## src/rtl/clock_pulse_scheduler.sv

```systemverilog
// Run/stop and configuration controller producing a divided pulse clk_N from clk_in.
// New period/high-time settings are taken only at period boundaries so clk_N never produces a runt pulse.
module clock_pulse_scheduler #(
    parameter int CNT_W        = 16,
    parameter int DEFAULT_DIV  = 4,
    parameter int DEFAULT_HIGH = 2
) (
    input  logic             clk_in,
    input  logic             rst,
    input  logic             start,
    input  logic             stop,
    input  logic             cfg_valid,
    input  logic [CNT_W-1:0] cfg_div,
    input  logic [CNT_W-1:0] cfg_high,
    output logic             cfg_ready,
    output logic             cfg_err,
    output logic             clk_N,
    output logic             tick,
    output logic             busy,
    output logic [7:0]       period_cnt
);

    typedef enum logic [1:0] {
        IDLE     = 2'd0,
        RUN      = 2'd1,
        STOPPING = 2'd2
    } state_t;

    state_t           state_r, state_nxt_s;
    logic [CNT_W-1:0] cnt_r, cnt_nxt_s;
    logic [CNT_W-1:0] div_r, div_nxt_s;
    logic [CNT_W-1:0] high_r, high_nxt_s;
    logic [CNT_W-1:0] pend_div_r, pend_div_nxt_s;
    logic [CNT_W-1:0] pend_high_r, pend_high_nxt_s;
    logic             pend_r, pend_nxt_s;
    logic             clk_n_r, tick_r, busy_r, cfg_ready_r, cfg_err_r;
    logic [7:0]       period_cnt_r;
    logic             active_s, wrap_s, accept_s, legal_s, err_nxt_s;
    logic             busy_nxt_s, tick_nxt_s, clk_n_nxt_s, ready_nxt_s;

    function automatic logic cfg_is_legal(input logic [CNT_W-1:0] d, input logic [CNT_W-1:0] h);
        return (d >= CNT_W'(2)) && (h >= CNT_W'(1)) && (h < d);
    endfunction

    assign active_s = (state_r != IDLE);
    assign wrap_s   = active_s && (cnt_r == div_r - CNT_W'(1));
    assign accept_s = cfg_valid && cfg_ready_r;
    assign legal_s  = cfg_is_legal(cfg_div, cfg_high);

    // Next-state, counter and configuration bookkeeping for the coming edge.
    always_comb begin
        state_nxt_s     = state_r;
        cnt_nxt_s       = cnt_r;
        div_nxt_s       = div_r;
        high_nxt_s      = high_r;
        pend_nxt_s      = pend_r;
        pend_div_nxt_s  = pend_div_r;
        pend_high_nxt_s = pend_high_r;
        err_nxt_s       = 1'b0;

        case (state_r)
            IDLE: begin
                if (start && !stop) state_nxt_s = RUN;
                else                state_nxt_s = IDLE;
            end
            RUN: begin
                if (stop) state_nxt_s = STOPPING;
                else      state_nxt_s = RUN;
            end
            STOPPING: begin
                // A fresh start request keeps the waveform running seamlessly.
                if (start && !stop) state_nxt_s = RUN;
                else if (wrap_s)    state_nxt_s = IDLE;
                else                state_nxt_s = STOPPING;
            end
            default: state_nxt_s = IDLE;
        endcase

        if (!active_s)   cnt_nxt_s = CNT_W'(0);
        else if (wrap_s) cnt_nxt_s = CNT_W'(0);
        else             cnt_nxt_s = cnt_r + CNT_W'(1);

        // Pending settings take effect on a period boundary, including the one that ends a stop.
        if (wrap_s && pend_r) begin
            div_nxt_s  = pend_div_r;
            high_nxt_s = pend_high_r;
            pend_nxt_s = 1'b0;
        end else begin
            pend_nxt_s = pend_r;
        end

        if (accept_s) begin
            if (!legal_s) begin
                err_nxt_s = 1'b1;
            end else if (!active_s) begin
                div_nxt_s  = cfg_div;
                high_nxt_s = cfg_high;
            end else begin
                pend_nxt_s      = 1'b1;
                pend_div_nxt_s  = cfg_div;
                pend_high_nxt_s = cfg_high;
            end
        end else begin
            err_nxt_s = 1'b0;
        end
    end

    // Outputs are derived from next-cycle state so they can be registered without a lag.
    always_comb begin
        busy_nxt_s  = (state_nxt_s != IDLE);
        tick_nxt_s  = busy_nxt_s && (cnt_nxt_s == CNT_W'(0));
        clk_n_nxt_s = busy_nxt_s && (cnt_nxt_s < high_nxt_s);
        ready_nxt_s = (state_nxt_s == IDLE) || !pend_nxt_s;
    end

    // State and output registers.
    always_ff @(posedge clk_in) begin
        if (rst) begin
            state_r      <= IDLE;
            cnt_r        <= CNT_W'(0);
            div_r        <= CNT_W'(DEFAULT_DIV);
            high_r       <= CNT_W'(DEFAULT_HIGH);
            pend_r       <= 1'b0;
            pend_div_r   <= CNT_W'(0);
            pend_high_r  <= CNT_W'(0);
            clk_n_r      <= 1'b0;
            tick_r       <= 1'b0;
            busy_r       <= 1'b0;
            cfg_ready_r  <= 1'b1;
            cfg_err_r    <= 1'b0;
            period_cnt_r <= 8'd0;
        end else begin
            state_r      <= state_nxt_s;
            cnt_r        <= cnt_nxt_s;
            div_r        <= div_nxt_s;
            high_r       <= high_nxt_s;
            pend_r       <= pend_nxt_s;
            pend_div_r   <= pend_div_nxt_s;
            pend_high_r  <= pend_high_nxt_s;
            clk_n_r      <= clk_n_nxt_s;
            tick_r       <= tick_nxt_s;
            busy_r       <= busy_nxt_s;
            cfg_ready_r  <= ready_nxt_s;
            cfg_err_r    <= err_nxt_s;
            period_cnt_r <= tick_nxt_s ? period_cnt_r + 8'd1 : period_cnt_r;
        end
    end

    assign clk_N      = clk_n_r;
    assign tick       = tick_r;
    assign busy       = busy_r;
    assign cfg_ready  = cfg_ready_r;
    assign cfg_err    = cfg_err_r;
    assign period_cnt = period_cnt_r;

endmodule

```

## config.mk

```make
export PLATFORM = ihp-sg13g2
export DESIGN_NAME = clock_pulse_scheduler
export DESIGN_NICKNAME = d
export VERILOG_FILES = /design/src/rtl/clock_pulse_scheduler.sv
export SDC_FILE = /design/constraint.sdc
export NUM_CORES = 1
export LEC_CHECK = 0
export BUFFER_PORTS_ARGS = -buffer_cell sg13g2_buf_2
export CAP_MARGIN = 20
export CORE_MARGIN = 35
export CORE_UTILIZATION = 35
export CTS_CLUSTER_SIZE = 4
export DETAILED_ROUTE_END_ITERATION = 16
export GPL_ROUTABILITY_DRIVEN = 0
export SYNTH_ARGS = -nofsm -noshare
export SYNTH_HDL_FRONTEND = slang
export SYNTH_SLANG_ARGS = --single-unit
```

## constraint.sdc

```tcl
create_clock -name clk_in -period 5.6 [get_ports clk_in]
set_clock_uncertainty 0.15 [all_clocks]
set_input_delay 0 -clock clk_in [delete_from_list [all_inputs] [get_ports clk_in]]
set_output_delay 0 -clock clk_in [all_outputs]
set_load 0.01 [all_outputs]
```

After elaboration in Yosys (flattened, before gate mapping)
Index checks and enable logic that the tools add are counted.
Widths: inputs -> output; s select.
{ "word_totals": {"regBits": 96, "elab_cells": 62, "inputBits": 37, "out_inout_bits": 13} }
{ "op_classes": {"addsub": 3, "eq_ne": 3, "bitwise_logic": 1, "order_cmp": 4, "mux": 20, "reduce_logical": 18} }
{ "ops": {"columns": ["op", "n"], "rows": [
  ["$mux 16", 10],
  ["$lt 16x16->1", 2],
  ["$add 16x1->16 const B", 1],
  ["$eq 16x16->1", 1],
  ["$ge 16x1->1 const B", 1],
  ["$ge 16x2->1 const B", 1],
  ["$logic_not 16->1", 1],
  ["$sub 16x1->16 const B", 1],
  ["$add 8x1->8 const B", 1],
  ["$logic_and 1x1->1", 8],
  ["$mux 1", 6],
  ["$mux 2", 3],
  ["$pmux 2 s3", 1],
  ["$logic_not 2->1", 2],
  ["$reduce_bool 2->1", 2],
  ["$reduce_and 3->1", 1],
  ["$eq 2x1->1 const B", 1],
  ["$eq 2x2->1 const B", 1],
  ["$logic_not 1->1", 2],
  ["$reduce_or 2->1", 1],
  ["$logic_or 1x1->1", 1],
  ["$not 1->1", 1]
]} }

Logic depth before layout (Yosys ltp)
Gate-level depths: netlist of run 1.
{ "logic_depth": {"word_depth": 10, "depth_mapped": 17} }

Worst setup path after synthesis of run 1
No wires, ideal clock.
{ "synth_timing": {"path_kind": "reg-to-reg", "startpoint": "register cnt_r[0]", "endpoint": "register period_cnt_r[7] (netlist: period_cnt[7])", "setup_ns": 0.120, "required_time_ns": 5.330, "arrival_ns": 2.241, "period_less_slack_ns": 2.511, "path_stages_with_launch": 17, "setup_slack_ns": 3.089, "cell_sequence": "dfrbpq_1 -> buf_8 -> and3_1 -> buf_2 -> nand4_1 -> nor2_2 -> nand4_1 -> buf_4 -> nor2_2 -> nand3_1 -> a221oi_1 -> and3_2 -> nand3_1 -> nor2_2 -> nand3_1 -> xor2_1 -> nor2_2"} }
{ "synth_via": {"elab_chain_len": 7} }
{ "synth_lines": {"columns": ["element", "line", "rtl"], "rows": [
  ["from (decl)", "30", "logic [CNT_W-1:0] cnt_r, cnt_nxt_s;"],
  ["from (signal assigned)", "134", "cnt_r <= cnt_nxt_s;"],
  ["branches (longest 6 deep; another with $add 16x1->16)", null, null],
  ["$logic_and 1x1->1 (*)", "111", "tick_nxt_s = busy_nxt_s && (cnt_nxt_s == CNT_W'(0));"],
  ["to (signal assigned)", "145", "period_cnt_r <= tick_nxt_s ? period_cnt_r + 8'd1 : period_cnt_r;"],
  ["to (decl)", "37", "logic [7:0] period_cnt_r;"]
]} }
Mark *: on every way between the ends.
A chain may end at the register's enable or synchronous reset.

Worst setup path in the final report of run 1
{ "layout_timing": {"startpoint": "register div_r[0]", "endpoint": "register clk_n_r (netlist: clk_N)"} }
{ "layout_via": {"elab_chain_len": 10} }
{ "layout_lines": {"columns": ["element", "line", "rtl"], "rows": [
  ["from (decl)", "31", "logic [CNT_W-1:0] div_r, div_nxt_s;"],
  ["from (signal assigned)", "121", "div_r <= CNT_W'(DEFAULT_DIV);"],
  ["from (signal assigned)", "135", "div_r <= div_nxt_s;"],
  ["$sub 16x1->16 (*)", "46", "assign wrap_s = active_s && (cnt_r == div_r - CNT_W'(1));"],
  ["$eq 16x16->1 (*)", "46", null],
  ["$logic_and 1x1->1 (*)", "46", null],
  ["$logic_and 1x1->1", "84", "if (wrap_s && pend_r) begin"],
  ["$mux 16", "84", null],
  ["$mux 16", "95", "end else if (!active_s) begin"],
  ["$mux 16", "93", "if (!legal_s) begin"],
  ["$mux 16", "92", "if (accept_s) begin"],
  ["$lt 16x16->1", "112", "clk_n_nxt_s = busy_nxt_s && (cnt_nxt_s < high_nxt_s);"],
  ["$logic_and 1x1->1 (*)", "112", null],
  ["to (signal assigned)", "140", "clk_n_r <= clk_n_nxt_s;"],
  ["to (decl)", "36", "logic clk_n_r, tick_r, busy_r, cfg_ready_r, cfg_err_r;"]
]} }
Every way passes the cells marked *; elsewhere a longest branch is shown, timed or not.

==> impl_metrics.tcl, run 1 <==
set metrics [dict create \
    cts_setup_buffers 0 \
    max_slew_margin_pct 82.32 \
    ir_drop_uv 1320 \
    wirelength_um 23720 \
    seq_power_share_pct 54.0 \
    place_area_mm2 0.01199 \
    tightest_slew_ns 0.4434 \
    antenna_found_initial 0 \
    path_cells "or4_1 -> nor4_1 -> o21ai_1 -> a221oi_1 -> nand4_1 -> buf_1 -> buf_1 -> mux2_1 -> nand3b_1 -> a22oi_1 -> o21ai_1 -> a22oi_1 -> o21ai_1 -> a21oi_1 -> a21oi_1" \
    fmax_mhz 315.2 \
    intPower_mw 1.478 \
    initial_utilization_pct 35.71 \
    rsz0062_at_grt "false" \
    grt_pass1_vias 5578 \
    synth_seq_cells 96 \
    dp_hpwl_um 18810 \
    die_h_um 247.0 \
    remaining_drc_errors 0 \
    period_share_pct 56.66 \
    synth-xor-area-share_pct 4.897 \
    cts_buffers 17 \
    ys_warn_count 1 \
    dr_total_vias 5441 \
    power_density_mw_per_mm2 134.9 \
    drv_cap 0 \
    cts_htree_levels 4 \
    hold_class "in2reg" \
    synthCells 714 \
    area_growth_pct 21.80 \
    design_area_mm2 0.01336 \
    slew_violations 0 \
    dp_slack_ns 2.472 \
    cts-root-buf "buf_8" \
    drv_fanout 1 \
    ff2ff_path_depth 15 \
    rows 46 \
    vias_per_cell 6.006 \
    avgSynthCellArea_um2 15.36 \
    yosys-mux-area-fraction_pct 8.272 \
    post-route-min-period_ns 3.173 \
    die_area_mm2 0.06102 \
    violations "fanout limit" \
    cts_sinks 96 \
    p_leak_nw 1148 \
    crit_path_max_incr_delay_ns 0.40 \
    crit_path_start_kind "flip-flop" \
    syn_area_mm2 0.01097 \
    crit_family "simple AND/OR/NAND/NOR gates" \
    antenna_cells 0 \
    setup_tns_ns 0 \
    combPwrFrac_pct 10.8 \
    power.switching_mw 0.3235 \
    cp_num_cells 15 \
    cp.buffers_inverters 2 \
    clk_pin_slew_ns 0.03 \
    grt_max_degree 17 \
    ys.flop_type "dfrbpq_1" \
    placement.io_buffers 49 \
    die_x_um 247.0 \
    total_power_mw 1.803 \
    grt_usage_pct 5.106 \
    ys_types 34 \
    switching_share_pct 17.95 \
    crit_type "reg2reg" \
    antenna_left 0 \
    cts_max_path_buffers 2 \
    hold_slack_ns 0.1035 \
    postLayoutSetupSlackWorst_ns 2.427 \
    cts_tree "done" \
    yosysSeqAreaShare_pct 42.88 \
    clockPowerShare_pct 35.2 \
    cp-end-kind "flip-flop" \
    synth_comb_area_leader "simple AND/OR/NAND/NOR gates" \
    synth-simple-area-share_pct 28.17 \
    drt_iter0_markers 257 \
    num_io_pins 50 \
    finalSetupViolations 0 \
    outcome "finished, violations left" \
    cts_hold_buf 38 \
    avgRoutedWirePerCell_um 26.18 \
    clock_latency_ns 0.31 \
    crit_top_cell "o21ai_1" \
    num-nets-final 945 \
    post_cts_resized 0 \
    grt-ovfl-total 0 \
    hold_viol_final 0 \
    drive_gt1_share_pct 8.168 \
    coreArea_mm2 0.03071 \
    crit_fanout 8 \
    crit_arrival_ns 3.19 \
    required_ns 5.62 \
    tapCellCount 0 \
    slowest_stage "nand4_1" \
    synth_compound_area_share_pct 10.60 \
    grt_pass1_wl_um 36300 \
    hold_path_depth 4 \
    first_pass_iters 4 \
]
-- final timing paths --
kind / slack (ns) / end / start
worst max-delay path: 2.43 / clk_N / div_r[0]
worst min-delay path: 0.10 / div_r[1] / cfg_div[1]
worst max register to register: 2.43 / clk_N / div_r[0]
worst min register to register: 0.17 / pend_r / pend_r
-- synth_stat cells, types with 2 or more instances --
cell      number  area [µm²]
or3_1          3       38.10
buf_1         41       297.6
dfrbpq_1      96        4703
nand4_1       18       196.0
and4_1         4       58.06
xnor2_1       22       319.3
nor2_1        78       566.1
buf_4          3       43.55
mux2_1        50       907.2
nor3_1        39       353.8
buf_2          4       36.29
nand2b_1      19       172.4
a21o_1         5       63.50
or4_1          2       29.03
nand3b_1       6       76.20
a22oi_1       14       151.9
nand2_1       40       290.3
buf_8          2       47.17
nor4_1        11       119.8
o21ai_1       33       299.4
inv_1         25       136.1
nor2b_1       68       616.9
or2_1          5       45.36
nor4_2         2       43.55
xor2_1        15       217.7
a21oi_1       33       299.4
and3_1         3       38.10
nand3_1       24       217.7
nor2_2         4       43.55
and2_1        19       172.4
a221oi_1      23       333.8
-- power by group through the flow --
stage	clock (mW)	combinational (mW)	sequential, mW
4_1_cts	0.645	0.192	0.974
3_3_place_gp	0	0.173	0.982
3_5_place_dp	0	0.174	0.982
6_report	0.635	0.194	0.974
2_1_floorplan	0	0.126	0.978
5_1_grt	0.675	0.213	0.975
-- state kept, by name (all words and copies together) (netlist names) --
name	flops
state_r	2
cfg_err	1
pend_high_r	16
tick	1
pend_div_r	16
busy	1
clk_N	1
period_cnt	8
cnt_r	16
high_r	16
pend_r	1
div_r	16
cfg_ready	1
-- kinds of logic after synthesis --
logic type,count (synthesis)
AOI/OAI and AO/OA,109
DFF,96
muxes,50
and+or+nand+nor,346
other,1
buffers and inverters,75
xor gates and xnor gates,37
-- tightest hold or removal path, delay by kind of cell --
kind / cells / cell delay, ns
and+or+nand+nor: 1 / 0.04
AOI/OAI and AO/OA: 1 / 0.05
buffers and inverters: 2 / 0.45
-- stage by stage --
step | instances | util (%)
2_1_floorplan | 809 | -
3_3_place_gp | 851 | 39.04
3_5_place_dp | 851 | 39.04
4_1_cts | 906 | 43.50
5_1_grt | 906 | 43.50
6_report | 906 | 43.50
-- metal layers --
metal	part of all wire [%]	wire length, µm	track usage (%)	up-vias
Metal1	-	-	-	2845
Metal4	3.5	825	0.1460	0
Metal3	40	9489	7.573	134
Metal5	0	0	0	-
Metal2	57	13410	13.30	2462
-- final cells by class --
type,count,area [µm²]
Sequential cell,96,4703
Clock buffer,17,749.3
Timing Repair Buffer,130,1377
Multi-Input combinational cell,542,5697
Tie cell,96,696.7
Inverter,25,136.1
Fill cell,1895,17350
-- cell usage in the layout, fill, tap and decap left out, drive strengths merged --
cell type      n
buf          109
dfrbpq        96
tiehi         96
nor2          82
nor2b         68
mux2          50
nand2         40
nor3          39
dlygate4sd3   38
a21oi         34
o21ai         33
inv           25
nand3         24
a221oi        23
xnor2         22
nand2b        19
and2          19
nand4         18
xor2          15
a22oi         14
nor4          13
nand3b         6
or2            5
a21o           5
and4           4
and3           4
or3            3
or4            2
No activity file was read; power rests on OpenSTA's default activity.
==> inputs of run 2 (changes only) <==
==> constraint.sdc (replaced) <==
create_clock -name clk_in -period 3.2 [get_ports clk_in]
set_clock_uncertainty 0.15 [all_clocks]
set_input_delay 0 -clock clk_in [delete_from_list [all_inputs] [get_ports clk_in]]
set_output_delay 0 -clock clk_in [all_outputs]
set_load 0.01 [all_outputs]
==> impl_metrics.tcl, run 2 (synthesis results as in run 1) <==
set metrics [dict create \
    cts_htree_levels 4 \
    drive_gt1_share_pct 8.297 \
    post_cts_resized 0 \
    die_h_um 247.0 \
    crit_arrival_ns 3.00 \
    grt_usage_pct 5.198 \
    place_area_mm2 0.01206 \
    placement.io_buffers 49 \
    drv_fanout 1 \
    tapCellCount 0 \
    grt-ovfl-total 0 \
    coreArea_mm2 0.03071 \
    avgRoutedWirePerCell_um 26.20 \
    postLayoutSetupSlackWorst_ns 0.2318 \
    p_leak_nw 1147 \
    layout_common_cells "96 x dfrbpq_1, 96 x tiehi, 78 x nor2_1" \
    die_area_mm2 0.06102 \
    crit_fanout 8 \
    dp.cells 860 \
    fillers 1884 \
    hold_class "in2reg" \
    post-route-min-period_ns 2.968 \
    clk_pin_slew_ns 0.03 \
    switching_share_pct 18.00 \
    rsz0062_at_grt "false" \
    cts_max_path_buffers 2 \
    crit_type "reg2reg" \
    hold_viol_final 0 \
    crit_path_max_incr_delay_ns 0.32 \
    num_io_pins 50 \
    intPower_mw 2.588 \
    min_from "rst" \
    design_area_mm2 0.01343 \
    path_cells "or4_1 -> nor4_1 -> o21ai_1 -> a221oi_1 -> nand4_1 -> buf_1 -> buf_2 -> buf_1 -> nand3_1 -> nand3_1 -> buf_1 -> nand3_1 -> nand4_1 -> a22oi_1 -> o21ai_1 -> a21oi_1 -> a21oi_1" \
    antenna_found_initial 0 \
    initial_utilization_pct 35.71 \
    die_x_um 247.0 \
    power_density_mw_per_mm2 235.2 \
    ir_drop_uv 2550 \
    r2r-start "div_r[0]" \
    cts_sinks 96 \
    crit_path_start_kind "flip-flop" \
    finalSetupViolations 0 \
    cts-root-buf "buf_8" \
    slowest_stage "or4_1" \
    drt_iter0_markers 260 \
    outcome "finished, violations left" \
    dp_hpwl_um 18820 \
    grt_pass1_vias 5504 \
    seq_power_share_pct 54.0 \
    violations "fanout limit" \
    fmax_mhz 336.9 \
    tightest_slew_ns 0.4742 \
    vias_per_cell 5.881 \
    power.switching_mw 0.5685 \
    first_pass_iters 5 \
    num-nets-final 955 \
    clockPowerShare_pct 35.2 \
    cts_tree "done" \
    required_ns 3.23 \
    wirelength_um 24000 \
    regArea_mm2 0.004703 \
    area_growth_pct 22.42 \
    setup_tns_ns 0 \
    remaining_drc_errors 0 \
    max_slew_margin_pct 81.09 \
    grt_pass1_wl_um 36730 \
    fin_cells 916 \
    clock_latency_ns 0.31 \
    slew_violations 0 \
    cts_buffers 17 \
    dr_total_vias 5387 \
    cp-end-kind "flip-flop" \
    crit_path_start "div_r[0]" \
    period_share_pct 92.76 \
    dp_slack_ns 0.2542 \
    grt_max_degree 17 \
    rows 46 \
    multi_input_area_mm2 0.005697 \
    drv_cap 0 \
    antenna_cells 0 \
    combPwrFrac_pct 10.8 \
    antenna_left 0 \
]
-- run 2: changes by cell type in the layout (fill, tap and decap cells not counted), sizes merged --
cell,change
dlygate4sd3,-1
buf,+11
-- run 2: final timing paths --
check,to,slack [ns],cells past startpoint
setup / recovery,clk_N,0.23,17
hold / removal,period_cnt[7],0.1,3
setup reg to reg,clk_N,0.23,17
hold reg to reg,pend_r,0.18,2
-- run 2: worst max-delay path, delay by kind of cell (launching register included) --
family	cells	cell delay (ns)
simple gates	7	1.18
compound gates	6	0.73
buf+inv	4	0.59
flops	1	0.22
-- run 2: per-stage QoR --
stage | util [%] | power, mW | hold slack (ns)
finish | 43.71 | 3.158 | 0.09869
detailed placement | 39.26 | 2.027 | -0.007396
global route | 43.71 | 3.266 | 0.06878
floorplan | - | 1.931 | -0.09128
global placement | 39.26 | 2.024 | -0.005355
CTS | 43.67 | 3.180 | 0.08757
-- run 2: metal layers --
| layer | GRT usage, % | up-vias | routed length, µm | part of all wire, % |
|---|---|---|---|---|
| Metal2 | 13.43 | 2393 | 13270 | 55 |
| Metal1 | - | 2856 | - | - |
| Metal5 | 0 | - | 29 | 0.12 |
| Metal3 | 7.717 | 132 | 9826 | 41 |
| Metal4 | 0.2364 | 6 | 868 | 3.6 |
-- run 2: power groups by stage --
stage	sequential, mW	clock (mW)	combinational (mW)
floorplan	1.71	0	0.220
finish	1.70	1.11	0.342
CTS	1.70	1.14	0.338
global placement	1.72	0	0.305
detailed placement	1.72	0	0.307
global route	1.71	1.18	0.377
-- run 2: final cells by class --
class                           count  area share, %
Sequential cell                    96          35.03
Tie cell                           96          5.189
Multi-Input combinational cell    542          42.43
Timing Repair Buffer              140          10.76
Clock buffer                       17          5.581
Inverter                           25          1.014
-- run 2: repair_timing --
item                                   CTS  global route
hold buffers                            37             0
setup endpoints to repair                0             1
endpoints found under the hold margin   76             0
setup buffers                            0             2
==> inputs of run 3 (changes only) <==
--- a/config.mk
+++ b/config.mk
@@ -12,6 +12,7 @@
 export CTS_CLUSTER_SIZE = 4
 export DETAILED_ROUTE_END_ITERATION = 16
 export GPL_ROUTABILITY_DRIVEN = 0
+export RECOVER_POWER = 50
 export SYNTH_ARGS = -nofsm -noshare
 export SYNTH_HDL_FRONTEND = slang
 export SYNTH_SLANG_ARGS = --single-unit
==> impl_metrics.tcl, run 3 (synthesis results as in run 1) <==
set metrics [dict create \
    die_h_um 247.0 \
    dr_total_vias 5384 \
    dp_hpwl_um 18820 \
    cp.buffers_inverters 4 \
    vias_per_cell 5.878 \
    place_area_mm2 0.01206 \
    die_x_um 247.0 \
    crit_path_start_kind "flip-flop" \
    antenna_found_initial 0 \
    crit_family "simple AND/OR/NAND/NOR gates" \
    first_pass_iters 4 \
    utilization_pct 43.60 \
    wl_metal3_um 9802 \
    crit_path_max_incr_delay_ns 0.32 \
    cts_sinks 96 \
    cts_buffers 17 \
    path_cells "or4_1 -> nor4_1 -> o21ai_1 -> a221oi_1 -> nand4_1 -> buf_1 -> buf_2 -> buf_1 -> nand3_1 -> nand3_1 -> buf_1 -> nand3_1 -> nand4_1 -> a22oi_1 -> o21ai_1 -> a21oi_1 -> a21oi_1" \
    multi_input_area_mm2 0.005688 \
    hold_slack_ns 0.1078 \
    design_area_mm2 0.01339 \
    crit_type "reg2reg" \
    tightest_slew_ns 0.4659 \
    slew_violations 0 \
    num-nets-final 955 \
    gr-usage-metal4_pct 0.2364 \
    cts-root-buf "buf_8" \
    max_slew_margin_pct 81.42 \
    power.switching_mw 0.5683 \
    hold_viol_final 0 \
    avgRoutedWirePerCell_um 26.17 \
    clk_pin_slew_ns 0.03 \
    dp_slack_ns 0.2542 \
    cp-end-kind "flip-flop" \
    combPwrFrac_pct 10.7 \
    drv_fanout 1 \
    cts_tree "done" \
    drive_gt1_share_pct 6.441 \
    initial_utilization_pct 35.71 \
    crit_arrival_ns 3.00 \
    regArea_mm2 0.004703 \
    outcome "finished, violations left" \
    crit_path_start "div_r[0]" \
    grt_usage_pct 5.198 \
    period_share_pct 92.75 \
    seq_power_share_pct 54.0 \
    fmax_mhz 336.9 \
    wirelength_um 23970 \
    drt_iter0_markers 277 \
    tapCellCount 0 \
    antenna_left 0 \
    metal4_length_um 1069 \
    clockPowerShare_pct 35.2 \
    dp.cells 860 \
    placement.io_buffers 49 \
    switching_share_pct 18.01 \
    use_metal2_pct 13.43 \
    grt_pass1_wl_um 36730 \
    finalSetupViolations 0 \
    clock_latency_ns 0.32 \
    ir_drop_uv 2558 \
    wl_metal2_um 13100 \
    grt.metal3_usage_pct 7.717 \
    grt-busiest-layer "Metal2" \
    setup_tns_ns 0 \
    hold_class "in2reg" \
    antenna_cells 0 \
    slowest_stage "or4_1" \
    cts_htree_levels 4 \
    die_area_mm2 0.06102 \
    required_ns 3.23 \
    grt_max_degree 17 \
    power_density_mw_per_mm2 235.7 \
    fin_cells 916 \
    total_power_mw 3.156 \
    post-route-min-period_ns 2.968 \
    area_growth_pct 22.08 \
    remaining_drc_errors 0 \
    postLayoutSetupSlackWorst_ns 0.2321 \
    coreArea_mm2 0.03071 \
    p_leak_nw 1147 \
    intPower_mw 2.587 \
    fillers 1888 \
    r2r-start "div_r[0]" \
    cts_max_path_buffers 2 \
    num_io_pins 50 \
    grt-ovfl-total 0 \
    rows 46 \
    layout_common_cells "96 x dfrbpq_1, 96 x tiehi, 79 x nor2_1" \
    drv_cap 0 \
    rsz0062_at_grt "false" \
    min_from "cfg_valid" \
    grt_pass1_vias 5504 \
    crit_fanout 8 \
    violations "fanout limit" \
]
## run 3: changes by cell type in the layout (fill, tap and decap cells not counted)
cell and delta:
nor2_1 +1, a21oi_2 -1, a21oi_1 +1, buf_1 +15, nor2_2 -1, buf_2 -15
## run 3: worst min-delay path, stage by stage
cell           delay (ns)
dlygate4sd3_1        0.36
buf_2                0.09
nand2_1              0.05
nor3_1               0.04
## run 3: path summary, 6_finish.rpt
path	endpoint	slack, ns	cells after the start
max	clk_N	0.23	17
min	cfg_err	0.11	4
max reg2reg	clk_N	0.23	17
min reg2reg	pend_r	0.18	2
## run 3: final cells by class
type                    count  share of cell area (%)
inverters                  25                   1.016
multi-input cells         542                   42.48
flip-flops and latches     96                   35.12
repair buffers            140                   10.58
clock buffers              17                   5.596
tie cells                  96                   5.203
## run 3: routing by layer
| layer | vias to the layer above | part of all wire (%) |
|---|---|---|
| Metal1 | 2859 | - |
| Metal2 | 2380 | 55 |
| Metal3 | 145 | 41 |
| Metal4 | 0 | 4.5 |
| Metal5 | - | 0 |
## run 3: power by group through the flow
stage               Sequential, mW  Clock, mW  Combinational, mW
finish                        1.70       1.11              0.339
detailed placement            1.72          0              0.307
global placement              1.72          0              0.305
CTS                           1.70       1.14              0.338
floorplan                     1.71          0              0.220
global route                  1.71       1.18              0.376
## run 3: what timing repair did
item | CTS | global route
setup endpoints to repair | 0 | 1
setup buffers | 0 | 2
hold buffers | 37 | 0
hold endpoints to repair | 76 | 0
resized for setup | 0 | 0
